File: config.mk
export PLATFORM = asap7
export DESIGN_NAME = uart_byte_rx
export DESIGN_NICKNAME = d
export VERILOG_FILES = /design/src/rtl/uart_pkg.sv /design/src/rtl/uart_rx_sync.sv /design/src/rtl/uart_byte_rx.sv
export SDC_FILE = /design/constraint.sdc
export NUM_CORES = 1
export LEC_CHECK = 0
export BUFFER_PORTS_ARGS = -buffer_cell BUFx2_ASAP7_75t_R
export CAP_MARGIN = 25
export CORE_MARGIN = 1
export CORE_UTILIZATION = 40
export CORNER = TC
export CTS_BUF_LIST = BUFx4_ASAP7_75t_R BUFx8_ASAP7_75t_R
export CTS_CLUSTER_DIAMETER = 50
export CTS_CLUSTER_SIZE = 24
export DETAILED_ROUTE_END_ITERATION = 8
export GPL_ROUTABILITY_DRIVEN = 0
export SLEW_MARGIN = 20
export SYNTH_ARGS = -nofsm -noshare
export SYNTH_HDL_FRONTEND = slang
export SYNTH_SLANG_ARGS = --single-unit
export TNS_END_PERCENT = 5
File: constraint.sdc
# times in ps, capacitances in fF
create_clock -name clock_system -period 370 [get_ports clock_system]
set_input_delay 74 -clock clock_system [delete_from_list [all_inputs] [get_ports clock_system]]
set_output_delay 74 -clock clock_system [all_outputs]
set_load 3 [all_outputs]
File: src/rtl/uart_pkg.sv
// Shared UART definitions: bit timing default, data width and the
// receiver state encoding reused by later UART blocks.
package uart_pkg;

  localparam int CLKS_PER_BIT_DEFAULT = 1250;
  localparam int UART_DATA_BITS = 8;

  typedef enum logic [1:0] {
    IDLE,
    START,
    DATA,
    STOP
  } uart_rx_state_t;

endpackage

File: src/rtl/uart_rx_sync.sv
// Two-flop resynchronizer for the serial line plus a previous-value
// register; fall pulses for one cycle on a synchronized high-to-low step.
module uart_rx_sync (
  input  logic clock_system,
  input  logic rstn,
  input  logic rx,
  output logic sync,
  output logic fall
);

  logic meta;
  logic prev;

  always_ff @(posedge clock_system or negedge rstn) begin
    if (!rstn) begin
      meta <= 1'b1;
      sync <= 1'b1;
      prev <= 1'b1;
    end else begin
      meta <= rx;
      sync <= meta;
      prev <= sync;
    end
  end

  assign fall = prev & ~sync;

endmodule

File: src/rtl/uart_byte_rx.sv
// 8N1 UART byte receiver with mid-bit sampling and one-cycle strobes.
// Define UART_RX_MAJORITY_EN for a 2-of-3 vote at each sample point.
module uart_byte_rx
  import uart_pkg::*;
#(
  parameter int CLKS_PER_BIT = CLKS_PER_BIT_DEFAULT,
  parameter int CNT_W = 16
) (
  input  logic                      clock_system,
  input  logic                      rstn,
  input  logic                      rx,
  input  logic                      en,
  output logic [UART_DATA_BITS-1:0] data_out,
  output logic                      data_valid,
  output logic                      frame_err,
  output logic                      busy
);

  localparam logic [CNT_W-1:0] BIT_LAST =
    CNT_W'(CLKS_PER_BIT - 1);

  logic sync;
  logic fall;
  logic bit_val;

  uart_rx_sync u_sync (
    .clock_system(clock_system),
    .rstn(rstn),
    .rx(rx),
    .sync(sync),
    .fall(fall)
  );

`ifdef UART_RX_MAJORITY_EN
  // Start decision one cycle later shifts every later decision too.
  localparam logic [CNT_W-1:0] HALF_LAST =
    CNT_W'(CLKS_PER_BIT / 2);

  logic [1:0] hist;

  always_ff @(posedge clock_system or negedge rstn) begin
    if (!rstn) hist <= 2'b11;
    else hist <= {hist[0], sync};
  end

  assign bit_val = (hist[1] & hist[0]) |
                   (hist[1] & sync) |
                   (hist[0] & sync);
`else
  localparam logic [CNT_W-1:0] HALF_LAST =
    CNT_W'(CLKS_PER_BIT / 2 - 1);

  assign bit_val = sync;
`endif

  uart_rx_state_t state;
  logic [CNT_W-1:0] cnt;
  logic [2:0] idx;
  logic [UART_DATA_BITS-1:0] shreg;

  always_ff @(posedge clock_system or negedge rstn) begin
    if (!rstn) begin
      state      <= IDLE;
      cnt        <= '0;
      idx        <= '0;
      shreg      <= '0;
      data_out   <= '0;
      data_valid <= 1'b0;
      frame_err  <= 1'b0;
      busy       <= 1'b0;
    end else begin
      data_valid <= 1'b0;
      frame_err  <= 1'b0;
      if (!en) begin
        state <= IDLE;
        cnt   <= '0;
        idx   <= '0;
        busy  <= 1'b0;
      end else begin
        unique case (state)
          IDLE: begin
            if (fall) begin
              state <= START;
              cnt   <= '0;
              busy  <= 1'b1;
            end
          end
          START: begin
            if (cnt == HALF_LAST) begin
              cnt <= '0;
              if (!bit_val) begin
                state <= DATA;
                idx   <= '0;
              end else begin
                state <= IDLE;
                busy  <= 1'b0;
              end
            end else begin
              cnt <= cnt + 1'b1;
            end
          end
          DATA: begin
            if (cnt == BIT_LAST) begin
              cnt   <= '0;
              shreg <= {bit_val, shreg[7:1]};
              if (idx == 3'd7) state <= STOP;
              else idx <= idx + 1'b1;
            end else begin
              cnt <= cnt + 1'b1;
            end
          end
          STOP: begin
            if (cnt == BIT_LAST) begin
              cnt   <= '0;
              state <= IDLE;
              busy  <= 1'b0;
              if (bit_val) begin
                data_out   <= shreg;
                data_valid <= 1'b1;
              end else begin
                frame_err  <= 1'b1;
              end
            end else begin
              cnt <= cnt + 1'b1;
            end
          end
          default: state <= IDLE;
        endcase
      end
    end
  end

endmodule

File: asap7_excerpts/config.mk
# Excerpt of asap7/config.mk
# A value set with ?= is a default, which the design's own settings replace.
export DONT_USE_CELLS          = *x1p*_ASAP7* *xp*_ASAP7*
export DONT_USE_CELLS          += SDF* ICG*
export MIN_ROUTING_LAYER       ?= M2
export MIN_CLK_ROUTING_LAYER   ?= M4
export MAX_ROUTING_LAYER       ?= M7
File: asap7_excerpts/tech.lef
# Excerpt of asap7/lef/asap7_tech_1x_201209.lef
LAYER M2
  TYPE ROUTING ;
  DIRECTION HORIZONTAL ;
  WIDTH 0.018 ;
  PITCH 0.045 0.036 ;
END M2
LAYER M3
  TYPE ROUTING ;
  DIRECTION VERTICAL ;
  PITCH 0.036 ;
  WIDTH 0.018 ;
END M3
LAYER M4
  TYPE ROUTING ;
  DIRECTION HORIZONTAL ;
  PITCH 0.048 ;
  WIDTH 0.024 ;
END M4
LAYER M5
  TYPE ROUTING ;
  DIRECTION VERTICAL ;
  PITCH 0.048 ;
  WIDTH 0.024 ;
END M5
LAYER M6
  TYPE ROUTING ;
  DIRECTION HORIZONTAL ;
  PITCH 0.064 ;
  WIDTH 0.032 ;
END M6
LAYER M7
  TYPE ROUTING ;
  DIRECTION VERTICAL ;
  PITCH 0.064 ;
  WIDTH 0.032 ;
  TYPE ROUTING ;
  DIRECTION VERTICAL ;
END M7
# Excerpt of asap7/lef/asap7sc7p5t_28_R_1x_220121a.lef
SITE asap7sc7p5t
  CLASS CORE ;
  SIZE 0.054 BY 0.270 ;
END asap7sc7p5t
File: asap7_excerpts/setRC.tcl
# Excerpt of asap7/setRC.tcl
# kohm/um and fF/um, for estimates until the routed wires are extracted.
set_layer_rc -layer M2 -resistance 4.62311E-02 -capacitance 1.84542E-01
set_layer_rc -layer M3 -resistance 3.63251E-02 -capacitance 1.53955E-01
set_layer_rc -layer M4 -resistance 2.03083E-02 -capacitance 1.89434E-01
set_layer_rc -layer M5 -resistance 1.93005E-02 -capacitance 1.71593E-01
set_layer_rc -layer M6 -resistance 1.18619E-02 -capacitance 1.76146E-01
set_layer_rc -layer M7 -resistance 1.25311E-02 -capacitance 1.47030E-01
set_wire_rc -signal -resistance 3.23151E-02 -capacitance 1.73323E-01
set_wire_rc -clock -resistance 5.13971E-02 -capacitance 1.44549E-01
File: asap7_excerpts/cells.lib
/* Parts of the Liberty data used for synthesis and timing (excerpt, values as in the source). It
   holds, for a selection of cell families, the type with the most total area after synthesis (run
   1). It also covers part of the worst setup path after synthesis (run 1). Delay tables are given
   for some arcs of that path. Further tables are examples, with their first few index points only.
   All files have the units and conditions of the first. Everything else is left out. */
/* asap7/lib/NLDM/asap7sc7p5t_AO_RVT_TT_nldm_211120.lib.gz */
library (asap7sc7p5t_AO_RVT_TT_nldm_211120) {
  delay_model : table_lookup;
  capacitive_load_unit (1,ff);
  leakage_power_unit : "1pW";
  time_unit : "1ps";
  voltage_unit : "1V";
  nom_temperature : 25;
  nom_voltage : 0.7;
  operating_conditions (PVT_0P7V_25C) {
    process : 1;
    temperature : 25;
    voltage : 0.7;
  }
  cell (AOI21x1_ASAP7_75t_R) {
    area : 0.11664;
    leakage_power () {
      value : 126.959;
    }
    pin (Y) {
      direction : output;
      function : "(!A1 * !B) + (!A2 * !B)";
    }
    pin (A1) {
      direction : input;
      capacitance : 1.11252;
    }
    pin (A2) {
      direction : input;
      capacitance : 0.963289;
    }
    pin (B) {
      direction : input;
      capacitance : 1.13437;
    }
  }
}
/* asap7/lib/NLDM/asap7sc7p5t_SEQ_RVT_TT_nldm_220123.lib */
library (asap7sc7p5t_SEQ_RVT_TT_nldm_220123) {
  lu_table_template (delay_template_7x7) {
    variable_1 : input_net_transition;
    variable_2 : total_output_net_capacitance;
  }
  power_lut_template (passive_power_template_7x1) {
    variable_1 : input_transition_time;
  }
  cell (DFFASRHQNx1_ASAP7_75t_R) {
    area : 0.37908;
    leakage_power () {
      value : 288.555;
    }
    pin (QN) {
      direction : output;
      function : "IQN";
      timing () {
        related_pin : "CLK";
        timing_sense : non_unate;
        timing_type : rising_edge;
        cell_fall (delay_template_7x7) {
          index_1 ("5, 10, 20, 40, 80, 160, 320");
          index_2 ("0.72, 1.44, 2.88, 5.76, 11.52, 23.04, 46.08");
          values ( \
            "52.3163, 58.133, 67.2161, 80.6453, 102.26, 141.037, 216.121", \
            "54.0278, 59.8579, 68.9454, 82.3745, 103.994, 142.767, 217.848", \
            "57.3852, 63.2169, 72.3062, 85.7377, 107.359, 146.133, 221.215", \
            "63.0432, 68.8819, 77.9739, 91.4094, 113.046, 151.79, 226.828", \
            "71.2421, 77.1001, 86.1947, 99.6339, 121.274, 160.028, 235.072", \
            "82.509, 88.3227, 97.4044, 110.844, 132.466, 171.227, 246.26", \
            "97.6352, 103.419, 112.47, 125.896, 147.549, 186.348, 261.403" \
          );
        }
      }
    }
    pin (CLK) {
      direction : input;
      capacitance : 0.462899;
      internal_power () {
        when : "(!D * !RESETN * !SETN * !QN)";
        rise_power (passive_power_template_7x1) {
          index_1 ("5, 10");
          values ( \
            "0.267014, 0.264108" \
          );
        }
      }
    }
    pin (D) {
      direction : input;
      capacitance : 0.561679;
    }
    pin (RESETN) {
      direction : input;
      capacitance : 0.73979;
    }
    pin (SETN) {
      direction : input;
      capacitance : 1.07945;
    }
    ff (IQN,IQNN) {
      clear : "!SETN";
      clocked_on : "CLK";
      next_state : "!D";
      preset : "!RESETN";
    }
  }
}
/* asap7/lib/NLDM/asap7sc7p5t_SIMPLE_RVT_TT_nldm_211120.lib.gz */
library (asap7sc7p5t_SIMPLE_RVT_TT_nldm_211120) {
  lu_table_template (delay_template_7x7_x1) {
    variable_1 : input_net_transition;
    variable_2 : total_output_net_capacitance;
  }
  power_lut_template (power_template_7x7_x1) {
    variable_1 : input_transition_time;
    variable_2 : total_output_net_capacitance;
  }
  cell (AND2x2_ASAP7_75t_R) {
    area : 0.08748;
    leakage_power () {
      value : 149.786;
    }
    pin (Y) {
      direction : output;
      function : "(A * B)";
      internal_power () {
        related_pin : "B";
        rise_power (power_template_7x7_x1) {
          index_1 ("5, 10, 20");
          index_2 ("1.44, 2.88");
          values ( \
            "0.175097, 0.183024", \
            "0.171715, 0.179555", \
            "0.165623, 0.170173" \
          );
        }
      }
    }
    pin (A) {
      direction : input;
      capacitance : 0.483326;
    }
    pin (B) {
      direction : input;
      capacitance : 0.526322;
    }
  }
  cell (OR3x1_ASAP7_75t_R) {
    area : 0.08748;
    leakage_power () {
      value : 98.7865;
    }
    pin (Y) {
      direction : output;
      function : "(A) + (B) + (C)";
    }
    pin (A) {
      direction : input;
      capacitance : 0.591509;
    }
    pin (B) {
      direction : input;
      capacitance : 0.553062;
    }
    pin (C) {
      direction : input;
      capacitance : 0.553348;
    }
  }
  cell (OR3x2_ASAP7_75t_R) {
    area : 0.10206;
    pin (Y) {
      direction : output;
      function : "(A) + (B) + (C)";
      timing () {
        related_pin : "C";
        timing_sense : positive_unate;
        timing_type : combinational;
        cell_fall (delay_template_7x7_x1) {
          index_1 ("5, 10, 20, 40, 80, 160, 320");
          index_2 ("1.44, 2.88, 5.76, 11.52, 23.04, 46.08, 92.16");
          values ( \
            "35.0402, 39.1877, 45.799, 56.8547, 76.6244, 114.465, 189.48", \
            "36.1763, 40.3225, 46.9183, 57.9874, 77.7488, 115.599, 190.615", \
            "38.1917, 42.3487, 48.9779, 60.0371, 79.8043, 117.647, 192.675", \
            "42.0813, 46.2295, 52.843, 63.8436, 83.6166, 121.312, 196.322", \
            "48.1552, 52.4161, 59.243, 70.4861, 90.3417, 128.208, 203.253", \
            "57.3211, 61.8759, 69.0057, 80.5717, 100.905, 138.785, 213.782", \
            "71.7453, 76.6106, 84.2146, 96.2526, 116.785, 155.01, 230.372" \
          );
        }
      }
    }
    pin (A) {
      direction : input;
      capacitance : 0.59146;
    }
    pin (B) {
      direction : input;
      capacitance : 0.551112;
    }
    pin (C) {
      direction : input;
      capacitance : 0.58047;
    }
  }
}
# Cells and area after synthesis (run 1), for the excerpt's cell types
# synth_cell_usage
cell_type	n	area_um2
DFFASRHQNx1	43	16.300
AND2x2	25	2.187
AOI21x1	17	1.983
OR3x1	18	1.575
OR3x2	1	0.102
types not in the excerpt (27)	119	11.358
total	223	33.505

# Worst setup path after synthesis (run 1), arc by arc
# Ideal clock, no wire load.
# synth_launch
kind	reg2reg
launch_clk_at_ps	0.0
# synth_arcs
cell_type	pins	edges	in_slew_ps	load_cap_fF	arc_delay_ps
DFFASRHQNx1	CLK to QN	rise to fall	0.0	3.98	70.6
OR3x1	B to Y	fall to fall	45.2	2.38	43.9
OR3x1	B to Y	fall to fall	23.5	2.27	38.8
OA21x2	A2 to Y	fall to fall	22.3	0.58	26.9
OR3x2	C to Y	fall to fall	8.8	3.58	41.7
BUFx6f	A to Y	fall to fall	21.9	5.54	23.9
AND2x2	A to Y	fall to fall	11.2	0.56	20.2
# synth_capture
arrival_ps	265.9
required_ps	362.0
path_slack_ps	96.1

==> flow_metrics.py, run 1 <==
metrics = {
    "run_status": {
        "status": "finished clean",
    },
    "floorplan": {
        "die_x_microns": 11.2,
        "io-pin-count": 15,
        "die_h_microns": 11.2,
        "start_util_pct": 41.2,
        "core_area_sq_um": 81.3,
        "dieArea_sq_um": 124,
        "row_count": 33,
    },
    "yosys": {
        "synth-async-reset-ratio_pct": 100,
        "yosysWarnings": 1,
        "synth_compound_area_share_pct": 18.8,
        "synth_area_leaders": "DFFASRHQNx1 (49%), AND2x2 (6.5%), AOI21x1 (5.9%)",
        "ys_ff_latch": 43,
        "synth_top_area_cell": "DFFASRHQNx1",
        "yosysUniqueCellTypes": 32,
        "synth_top_cell_area_share_pct": 48.7,
        "synth_adder_area_share_pct": 0,
        "synthFlopType": "DFFASRHQNx1",
        "synth-simple-area-share_pct": 25.3,
        "synth.cell_area_sq_um": 33.5,
        "synthXorXnorAreaFrac_pct": 1.44,
        "synth.avg_cell_area_sq_um": 0.150,
        "netlist_instances": 223,
        "synth_comb_area_leader": "simple AND/OR/NAND/NOR gates",
        "ys_seq_area_share_pct": 48.7,
    },
    "timing": {
        "fmax_ghz": 3.23,
        "fin_skew_ps": 3.66,
        "worst_slew_pin_slew_ps": 152,
        "rsz0062_at_grt": "false",
        "setup_slack_ps": 60.6,
        "finalSetupViolCount": 0,
        "finalCritPeriodShare_pct": 83.6,
        "whs_ps": 15.7,
        "period_minus_slack_ps": 309,
        "finalHoldViolCount": 0,
        "maxSlewHeadroom_pct": 52.6,
        "slew_viol_final": 0,
        "setup_tns_ps": 0,
    },
    "route": {
        "detail_route.vias_per_cell": 6.26,
        "postRouteWirelength_microns": 546,
        "wl_per_cell_microns": 1.56,
        "postRouteAntennaNets": 0,
        "via_count": 2184,
        "drtIter0Drc": 38,
        "first_pass_iters": 3,
        "drcViolationCount": 0,
    },
    "power": {
        "power.leakage_nw": 27.4,
        "powerDensity_nw_per_um2": 7010,
        "vdd_ir_drop_max_mv": 2.06,
    },
    "clock_tree": {
        "ctsHtreeMaxLevel": 2,
        "cts_max_path_buffers": 2,
        "path_clk_slew_ps": 24,
        "root_buffer": "BUFx4",
        "cts_setup_buffers": 0,
        "tritoncts": "done",
        "cts_hold_buf": 0,
        "cts_buffers": 5,
        "cts_resized": 0,
        "insertion_delay_ps": 57,
        "cts.sinks": 43,
    },
    "finish": {
        "multi_input_area_sq_um": 15.3,
        "syn2layout_area_growth_pct": 15.1,
        "num-nets-final": 286,
        "ff_latch_area_sq_um": 16.3,
        "drive_above_1_share_pct": 26.5,
        "antenna_cells": 0,
        "fillCellCount": 422,
    },
    "grt": {
        "grt_first_pass_wirelength_microns": 945,
        "grt_pass1_vias": 2026,
        "grt_max_degree": 33,
        "grt_usage_pct": 5.75,
        "grt_overflow": 0,
    },
    "setup_path": {
        "worstPathCellList": "OR3x1, OR3x1, OA21x2, OR3x2, OA211x2",
        "crit_path_end_kind": "flip-flop",
        "start_kind": "flip-flop",
        "criticalPathCategory": "flip-flop to flip-flop",
        "crit_path_frequent_cell": "OR3x1",
        "cp_slowest_cell": "DFFASRHQNx1",
        "cpPeakStageDelay_ps": 81,
        "critical_path_peak_fanout": 16,
        "cp.arrival_ps": 361,
        "cp.required_ps": 422,
    },
    "placed_design": {
        "dp_slack_ps": 66.3,
        "hpwlAfterDp_microns": 397,
        "io_buffers": 14,
    },
    "job": {
        "drv_cap": 0,
    },
    "min_path": {
        "min_path_type": "primary input to flip-flop",
    },
}
-- through the flow --
step	instance area [sq um]	instances	total power, mW	utilization (%)
after detailed placement	37.9	341	0.201	46.6
after floorplan	35.3	265	0.195	-
after global placement	37.9	341	0.202	46.6
after CTS	38.6	349	0.272	47.4
final	38.6	349	0.270	47.4
after global routing	38.6	349	0.281	47.4
-- synth_stat cells, drive strengths merged (2+ instances only) --
cell type,instances
AO22,2
NOR2,6
NAND2,8
AOI21,17
INV,30
AND3,11
XNOR2,3
AND4,5
OA211,6
OAI21,8
OR3,19
NOR3,3
OR2,3
AO21,3
AND2,25
AO31,5
OA21,5
BUF,6
DFFASRHQN,43
OR4,9
-- layer usage --
layer	wire (microns)	GRT usage [%]	share of wire (%)
M7	0	0	0
M4	39	1.63	7.1
M3	263	11.1	48
M6	0	0	0
M5	10	1.56	1.8
M2	234	13.8	43
-- layout make-up --
type,instances,area share (%)
clock buffer,5,1.32
clock inverter,3,0.454
inverter,30,3.44
multi-input combinational,143,39.5
sequential,43,42.3
tap,66,4.99
tie,43,4.88
timing repair buffer,16,3.10
-- worst max-delay path, delay by kind of cell, from the launching register on --
kind             cells  cell delay, ps
AND/OR/NAND/NOR      3             142
flip-flops           1              81
AO/OA/AOI/OAI        2              79
-- cells by family after synthesis --
kind of cell	after synthesis
AOI/OAI and AO/OA	49
xor gates and xnor gates	3
buffers and inverters	36
DFF	43
other	1
and+or+nand+nor	91
-- where the power goes --
| group | switching (mW) | internal (mW) |
|---|---|---|
| clock | 0.0451 | 0.0267 |
| sequential | 0.0106 | 0.108 |
| combinational | 0.0483 | 0.0321 |
| total | 0.104 | 0.166 |
-- path summary, 6_finish.rpt --
check / from / end / slack (ps) / cells after the start
max in group asynchronous: rstn / cnt[9] / 246 / 2
max: cnt[0] / cnt[13] / 61 / 5
min in group asynchronous: rstn / data_out[0] / 33 / 1
min reg2reg: u_sync.meta / u_sync.sync / 47 / 1
min: rx / u_sync.meta / 16 / 1
max reg2reg: cnt[0] / cnt[13] / 61 / 5
-- placed cells by master, fill, tap and decap left out --
cell,instances
AND4x1,5
AND3x1,10
AND5x1,1
AO22x1,2
AOI21x1,17
AO32x1,1
AO31x2,5
DFFASRHQNx1,43
XNOR2x2,3
TIEHIx1,43
OA211x2,6
BUFx2,14
AND3x2,1
OR4x1,9
BUFx4,5
NOR3x1,3
OR3x1,18
OAI21x1,8
BUFx3,2
AO21x1,3
AND2x2,25
OR5x1,1
OAI22x1,1
INVx1,29
INVx2,4
OA31x2,1
OR3x2,1
NOR2x1,6
NAND2x1,8
OA21x2,5
OR2x2,3
-- registers in the layout, indices dropped and copies added (netlist names) --
register,flops
frame_err,1
cnt,16
data_out,8
u_sync.sync,1
u_sync.prev,1
u_sync.meta,1
state,2
busy,1
idx,3
shreg,8
data_valid,1
Note: power is estimated with default switching activity, not from simulation.
==> run 2, diff against run 1 <==
clock period = 255 ps   (was 370 ps; I/O delays follow)
==> run 2 against run 1 <==
  * The run now ends with setup timing unresolved
  * Critical path depth is 1 higher
  * Design area is 13% higher
  * Sequential share of layout area is 5.0 points lower
  * Fmax is 16% higher
  * First-iteration DRC count is 71% higher
  * Largest power group is now combinational cells
  * Routed wire length is 14% higher
==> flow_metrics.py, run 2 (synthesized netlist as in run 1, its figures left out) <==
metrics = {
    "clock_tree": {
        "cts.sinks": 43,
        "root_buffer": "BUFx4",
        "tritoncts": "done",
        "cts_buffers": 5,
        "path_clk_slew_ps": 26,
        "insertion_delay_ps": 58,
        "ctsHtreeMaxLevel": 2,
        "cts_max_path_buffers": 2,
    },
    "route": {
        "wl_per_cell_microns": 1.55,
        "drcViolationCount": 0,
        "via_count": 2406,
        "first_pass_iters": 2,
        "drtIter0Drc": 65,
        "detail_route.vias_per_cell": 6.02,
        "postRouteAntennaNets": 0,
        "postRouteWirelength_microns": 620,
    },
    "power": {
        "p_int_mw": 0.294,
        "p_comb_share_pct": 38.4,
        "swShare_pct": 35.7,
        "power.leakage_nw": 37.4,
        "pwr-share-clk_pct": 25.7,
        "powerDensity_nw_per_um2": 10500,
        "switching_power_mw": 0.164,
        "pwr-share-seq_pct": 35.9,
        "vdd_ir_drop_max_mv": 2.74,
    },
    "floorplan": {
        "die_h_microns": 11.2,
        "core_area_sq_um": 81.3,
        "die_x_microns": 11.2,
        "row_count": 33,
        "io-pin-count": 15,
        "start_util_pct": 41.2,
        "dieArea_sq_um": 124,
    },
    "setup_path": {
        "crit_path_frequent_cell": "OR4x1",
        "worstPathCellList": "BUFx3, OR4x1, OR3x2, OR2x2, OR4x1, AND3x2",
        "cp_slowest_cell": "DFFASRHQNx1",
        "critical_path_peak_fanout": 6,
        "cpLargestDelayFamily": "simple AND/OR/NAND/NOR gates",
        "crit_path_end_kind": "flip-flop",
        "worst-path-buf-inv": 1,
        "cp.arrival_ps": 320,
        "criticalPathCategory": "flip-flop to flip-flop",
        "cpPeakStageDelay_ps": 67,
        "cp.required_ps": 309,
        "start_kind": "flip-flop",
    },
    "timing": {
        "period_minus_slack_ps": 266,
        "fmax_ghz": 3.76,
        "maxSlewHeadroom_pct": 71.6,
        "whs_ps": 8.20,
        "finalHoldViolCount": 0,
        "finalCritPeriodShare_pct": 104,
        "rsz0062_at_grt": "true",
        "finalSetupViolCount": 23,
        "fin_skew_ps": 4.29,
        "worst_slew_pin_slew_ps": 91.0,
        "setup_slack_ps": -10.7,
        "slew_viol_final": 0,
    },
    "finish": {
        "largest_register_ffs": 16,
        "final_common_cell": "BUFx3",
        "num-nets-final": 337,
        "reg_top3": "cnt: 16 flops, data_out: 8 flops, shreg: 8 flops",
        "most-common-layout-cells": "BUFx3 (45), DFFASRHQNx1 (43), TIEHIx1 (43)",
        "finish.instance_area_sq_um": 43.7,
        "drive_above_1_share_pct": 39.5,
        "top_register": "cnt",
        "antenna_cells": 0,
        "final_cells": 400,
        "syn2layout_area_growth_pct": 30.4,
    },
    "min_path": {
        "min_path_type": "primary input to flip-flop",
    },
    "placed_design": {
        "io_buffers": 14,
        "dp.cells": 383,
        "hpwlAfterDp_microns": 464,
        "dpl_cell_area_sq_um": 41.8,
    },
    "job": {
        "drv_cap": 0,
    },
    "grt": {
        "grt_usage_pct": 6.65,
        "grt_max_degree": 26,
        "grt_overflow": 0,
        "grt_first_pass_wirelength_mm": 1.06,
        "grt_pass1_vias": 2303,
    },
    "run_status": {
        "violations": "setup timing",
        "status": "finished with violations",
    },
}
-- run 2: changes by cell type in the layout (fill, tap and decap cells not counted), moves of 2 or more --
| cell | before | now |
|---|---|---|
| BUFx3 | 2 | 45 |
| OR3x2 | 1 | 3 |
| BUFx6f | 0 | 5 |
| BUFx2 | 14 | 16 |
-- run 2: layer usage --
layer | track usage, % | vias up | wire length (microns)
M7 | 0 | - | 0
M6 | 0 | 0 | 0
M5 | 1.76 | 0 | 13
M4 | 1.80 | 16 | 39
M3 | 13.2 | 87 | 313
M2 | 15.6 | 1361 | 253
M1 | - | 942 | -
-- run 2: power groups by stage --
stage | Sequential (mW) | Clock (mW) | Combinational, mW
6_report | 0.165 | 0.118 | 0.176
5_1_grt | 0.165 | 0.127 | 0.185
4_1_cts | 0.166 | 0.120 | 0.170
3_5_place_dp | 0.172 | 0 | 0.157
3_3_place_gp | 0.172 | 0 | 0.156
2_1_floorplan | 0.169 | 0 | 0.113
-- run 2: worst paths after layout --
check	start	end	slack (ps)	cells after the start
worst max-delay path	cnt[7]	cnt[15]	-11	6
worst min-delay path	rx	u_sync.meta	8	2
worst max register to register	cnt[7]	cnt[15]	-11	6
worst min register to register	u_sync.meta	u_sync.sync	46	1
max in group asynchronous	rstn	shreg[3]	168	3
min in group asynchronous	rstn	busy	14	2
-- run 2: final cells by class --
| type | instances | area (sq um) |
|---|---|---|
| tap | 66 | 1.92 |
| clock inverter | 2 | 0.131 |
| clock buffer | 6 | 0.685 |
| tie | 43 | 1.88 |
| sequential | 43 | 16.3 |
| timing repair buffer | 66 | 5.83 |
| inverter | 30 | 1.34 |
| multi-input combinational | 144 | 15.6 |
| fill | 454 | 37.6 |
-- run 2: timing repair --
item / in CTS / in global routing
hold buffers: 1 / 1
endpoints found under the hold margin: 1 / 1
setup endpoints to repair: 29 / 36
gates resized for setup: 6 / 2
setup buffers: 5 / 1
pin swaps: 23 / 11
cloned: 1 / 0
-- run 2: metrics by stage --
step / power (mW) / TNS, ps / setup WS [ps] / utilization [%]
2_1_floorplan: 0.283 / -379 / -18.0 / -
3_3_place_gp: 0.328 / -331 / -16.5 / 51.4
3_5_place_dp: 0.328 / -366 / -18.8 / 51.4
4_1_cts: 0.456 / -169 / -9.04 / 53.4
5_1_grt: 0.477 / -335 / -16.7 / 53.7
6_report: 0.458 / -127 / -10.7 / 53.7
==> run 3, diff against run 2 <==
clock period = 260 ps   (was 255 ps; I/O delays follow)
==> run 3 against run 2 <==
  * The flow still finishes with violations (setup timing)
  * Via count rose by 1.9%
  * Clock-buffer cell count fell by 1
  * Design area fell by 0.50%
  * Non-clock buffer count did not move
  * Largest cell class unchanged
  * Die area did not move
  * Critical endpoint unchanged
  * Hold slack got worse by 7.6 ps
  * Utilization fell by 0.27 points
  * Final cell count fell by 0.25%
  * Flip-flop and latch count did not move
  * Global-route usage fell by 0.23 points
==> flow_metrics.py, run 3 (synthesized netlist as in run 1, its figures left out) <==
metrics = {
    "run_status": {
        "status": "finished with violations",
        "violations": "setup timing",
    },
    "floorplan": {
        "row_count": 33,
        "core_area_sq_um": 81.3,
        "io-pin-count": 15,
        "die_x_microns": 11.2,
        "dieArea_sq_um": 124,
        "die_h_microns": 11.2,
        "start_util_pct": 41.2,
    },
    "setup_path": {
        "start_kind": "flip-flop",
        "cp.required_ps": 315,
        "cp.arrival_ps": 319,
        "cpPeakStageDelay_ps": 70,
        "cp_slowest_cell": "DFFASRHQNx1",
        "worstPathCellList": "OR3x1, OR3x1, OA21x2, OR3x2, BUFx6f, AND3x2",
        "critical_path_peak_fanout": 6,
        "r2r_start": "cnt[5]",
        "r2r_cells": 6,
        "crit_path_frequent_cell": "OR3x1",
        "r2r_end": "cnt[15]",
        "crit_path_end_kind": "flip-flop",
        "ff2ff_setup_slack_ps": -5,
        "criticalPathCategory": "flip-flop to flip-flop",
    },
    "timing": {
        "finalCritPeriodShare_pct": 102,
        "period_minus_slack_ps": 265,
        "finalSetupViolCount": 20,
        "finalHoldViolCount": 0,
        "maxSlewHeadroom_pct": 71.5,
        "setup_slack_ps": -4.74,
        "rsz0062_at_grt": "true",
        "fmax_ghz": 3.78,
        "fin_skew_ps": 3.48,
        "worst_slew_pin_slew_ps": 91.3,
        "slew_viol_final": 0,
    },
    "grt": {
        "grt_pass1_vias": 2255,
        "grt_usage_pct": 6.43,
        "grt_overflow": 0,
        "grt_max_degree": 27,
        "grt_first_pass_wirelength_mm": 1.03,
    },
    "finish": {
        "syn2layout_area_growth_pct": 29.7,
        "num-nets-final": 337,
        "largest_register_ffs": 16,
        "antenna_cells": 0,
        "final_common_cell": "BUFx3",
        "top_register": "cnt",
        "drive_above_1_share_pct": 39.6,
        "fin_util_pct": 53.5,
        "fillCellCount": 444,
        "reg_top3": "cnt: 16 flops, data_out: 8 flops, shreg: 8 flops",
        "most-common-layout-cells": "BUFx3 (47), DFFASRHQNx1 (43), TIEHIx1 (43)",
    },
    "clock_tree": {
        "insertion_delay_ps": 57,
        "cts_buffers": 5,
        "ctsHtreeMaxLevel": 2,
        "tritoncts": "done",
        "cts_max_path_buffers": 2,
        "root_buffer": "BUFx4",
        "cts.sinks": 43,
        "path_clk_slew_ps": 26,
    },
    "power": {
        "p_comb_share_pct": 39.9,
        "swShare_pct": 36.8,
        "p_int_mw": 0.279,
        "power.leakage_nw": 37.3,
        "powerDensity_nw_per_um2": 10200,
        "power_mw": 0.442,
        "pwr-share-clk_pct": 23.5,
        "pwr-share-seq_pct": 36.5,
        "vdd_ir_drop_max_mv": 2.92,
        "switching_power_mw": 0.163,
    },
    "route": {
        "postRouteAntennaNets": 0,
        "drtIter0Drc": 34,
        "detail_route.vias_per_cell": 6.15,
        "first_pass_iters": 2,
        "drcViolationCount": 0,
        "postRouteWirelength_microns": 615,
        "via_count": 2452,
        "wl_per_cell_microns": 1.54,
    },
    "job": {
        "drv_cap": 0,
    },
    "placed_design": {
        "io_buffers": 14,
        "hpwlAfterDp_microns": 442,
    },
    "min_path": {
        "min_path_type": "primary input to asynchronous set/reset pin",
    },
}
run 3: worst max-delay path by stage:
stage,start,end,slack (ps),depth (start not counted)
after floorplan,cnt[0],data_out[1],-13,5
after global placement,cnt[5],cnt[10],-12,5
after detailed placement,cnt[1],cnt[7],-18,5
after CTS,cnt[0],cnt[6],-5,6
after global routing,cnt[5],data_out[3],-10,5
final,cnt[5],cnt[15],-5,6
run 3: worst max-delay path: cells and delay by family, from the launching register on:
kind                   cells  cell delay [ps]
AO/OA/AOI/OAI              1               30
buffers and inverters      1               24
flip-flops                 1               70
AND/OR/NAND/NOR            4              136
run 3: layout make-up:
cell class	instances	area [sq um]	area share [%]
sequential	43	16.3	37.5
tie	43	1.88	4.33
multi-input combinational	144	15.5	35.8
clock inverter	2	0.160	0.369
tap	66	1.92	4.43
clock buffer	5	0.510	1.17
inverter	30	1.36	3.12
timing repair buffer	66	5.79	13.3
run 3: through the flow:
step                      area (sq um)  TNS (ps)  std cells  setup WS, ps  hold WS (ps)
final                             43.5     -33.9        399         -4.74         0.585
after global routing              43.5      -190        399         -9.65         0.353
after CTS                         43.4     -37.9        399         -5.34          1.55
after detailed placement          41.4      -256        379         -17.8          47.0
after global placement            41.4      -172        379         -12.2          46.9
after floorplan                   35.3      -257        265         -13.0          25.3
run 3: repair_timing:
item	CTS	global route
setup endpoints to repair	29	25
hold buffers	1	0
resized for setup	7	1
endpoints found under the hold margin	1	0
pin swaps	18	16
setup buffers	11	0
cloned	1	0
run 3: routing by layer:
| metal | wire (microns) | GRT usage, % | vias up | part of all wire, % |
|---|---|---|---|---|
| M7 | 0 | 0 | - | 0 |
| M6 | 0 | 0 | 0 | 0 |
| M5 | 12 | 1.76 | 0 | 2.0 |
| M4 | 40 | 1.53 | 15 | 6.5 |
| M3 | 307 | 13.2 | 105 | 50 |
| M2 | 255 | 14.8 | 1391 | 41 |
| M1 | - | - | 941 | - |
run 3: power groups by stage:
stage / clock network (mW) / registers, mW / logic, mW
2_1_floorplan: 0 / 0.166 / 0.111
3_3_place_gp: 0 / 0.168 / 0.147
3_5_place_dp: 0 / 0.169 / 0.147
4_1_cts: 0.105 / 0.161 / 0.176
5_1_grt: 0.111 / 0.162 / 0.185
6_report: 0.104 / 0.162 / 0.177
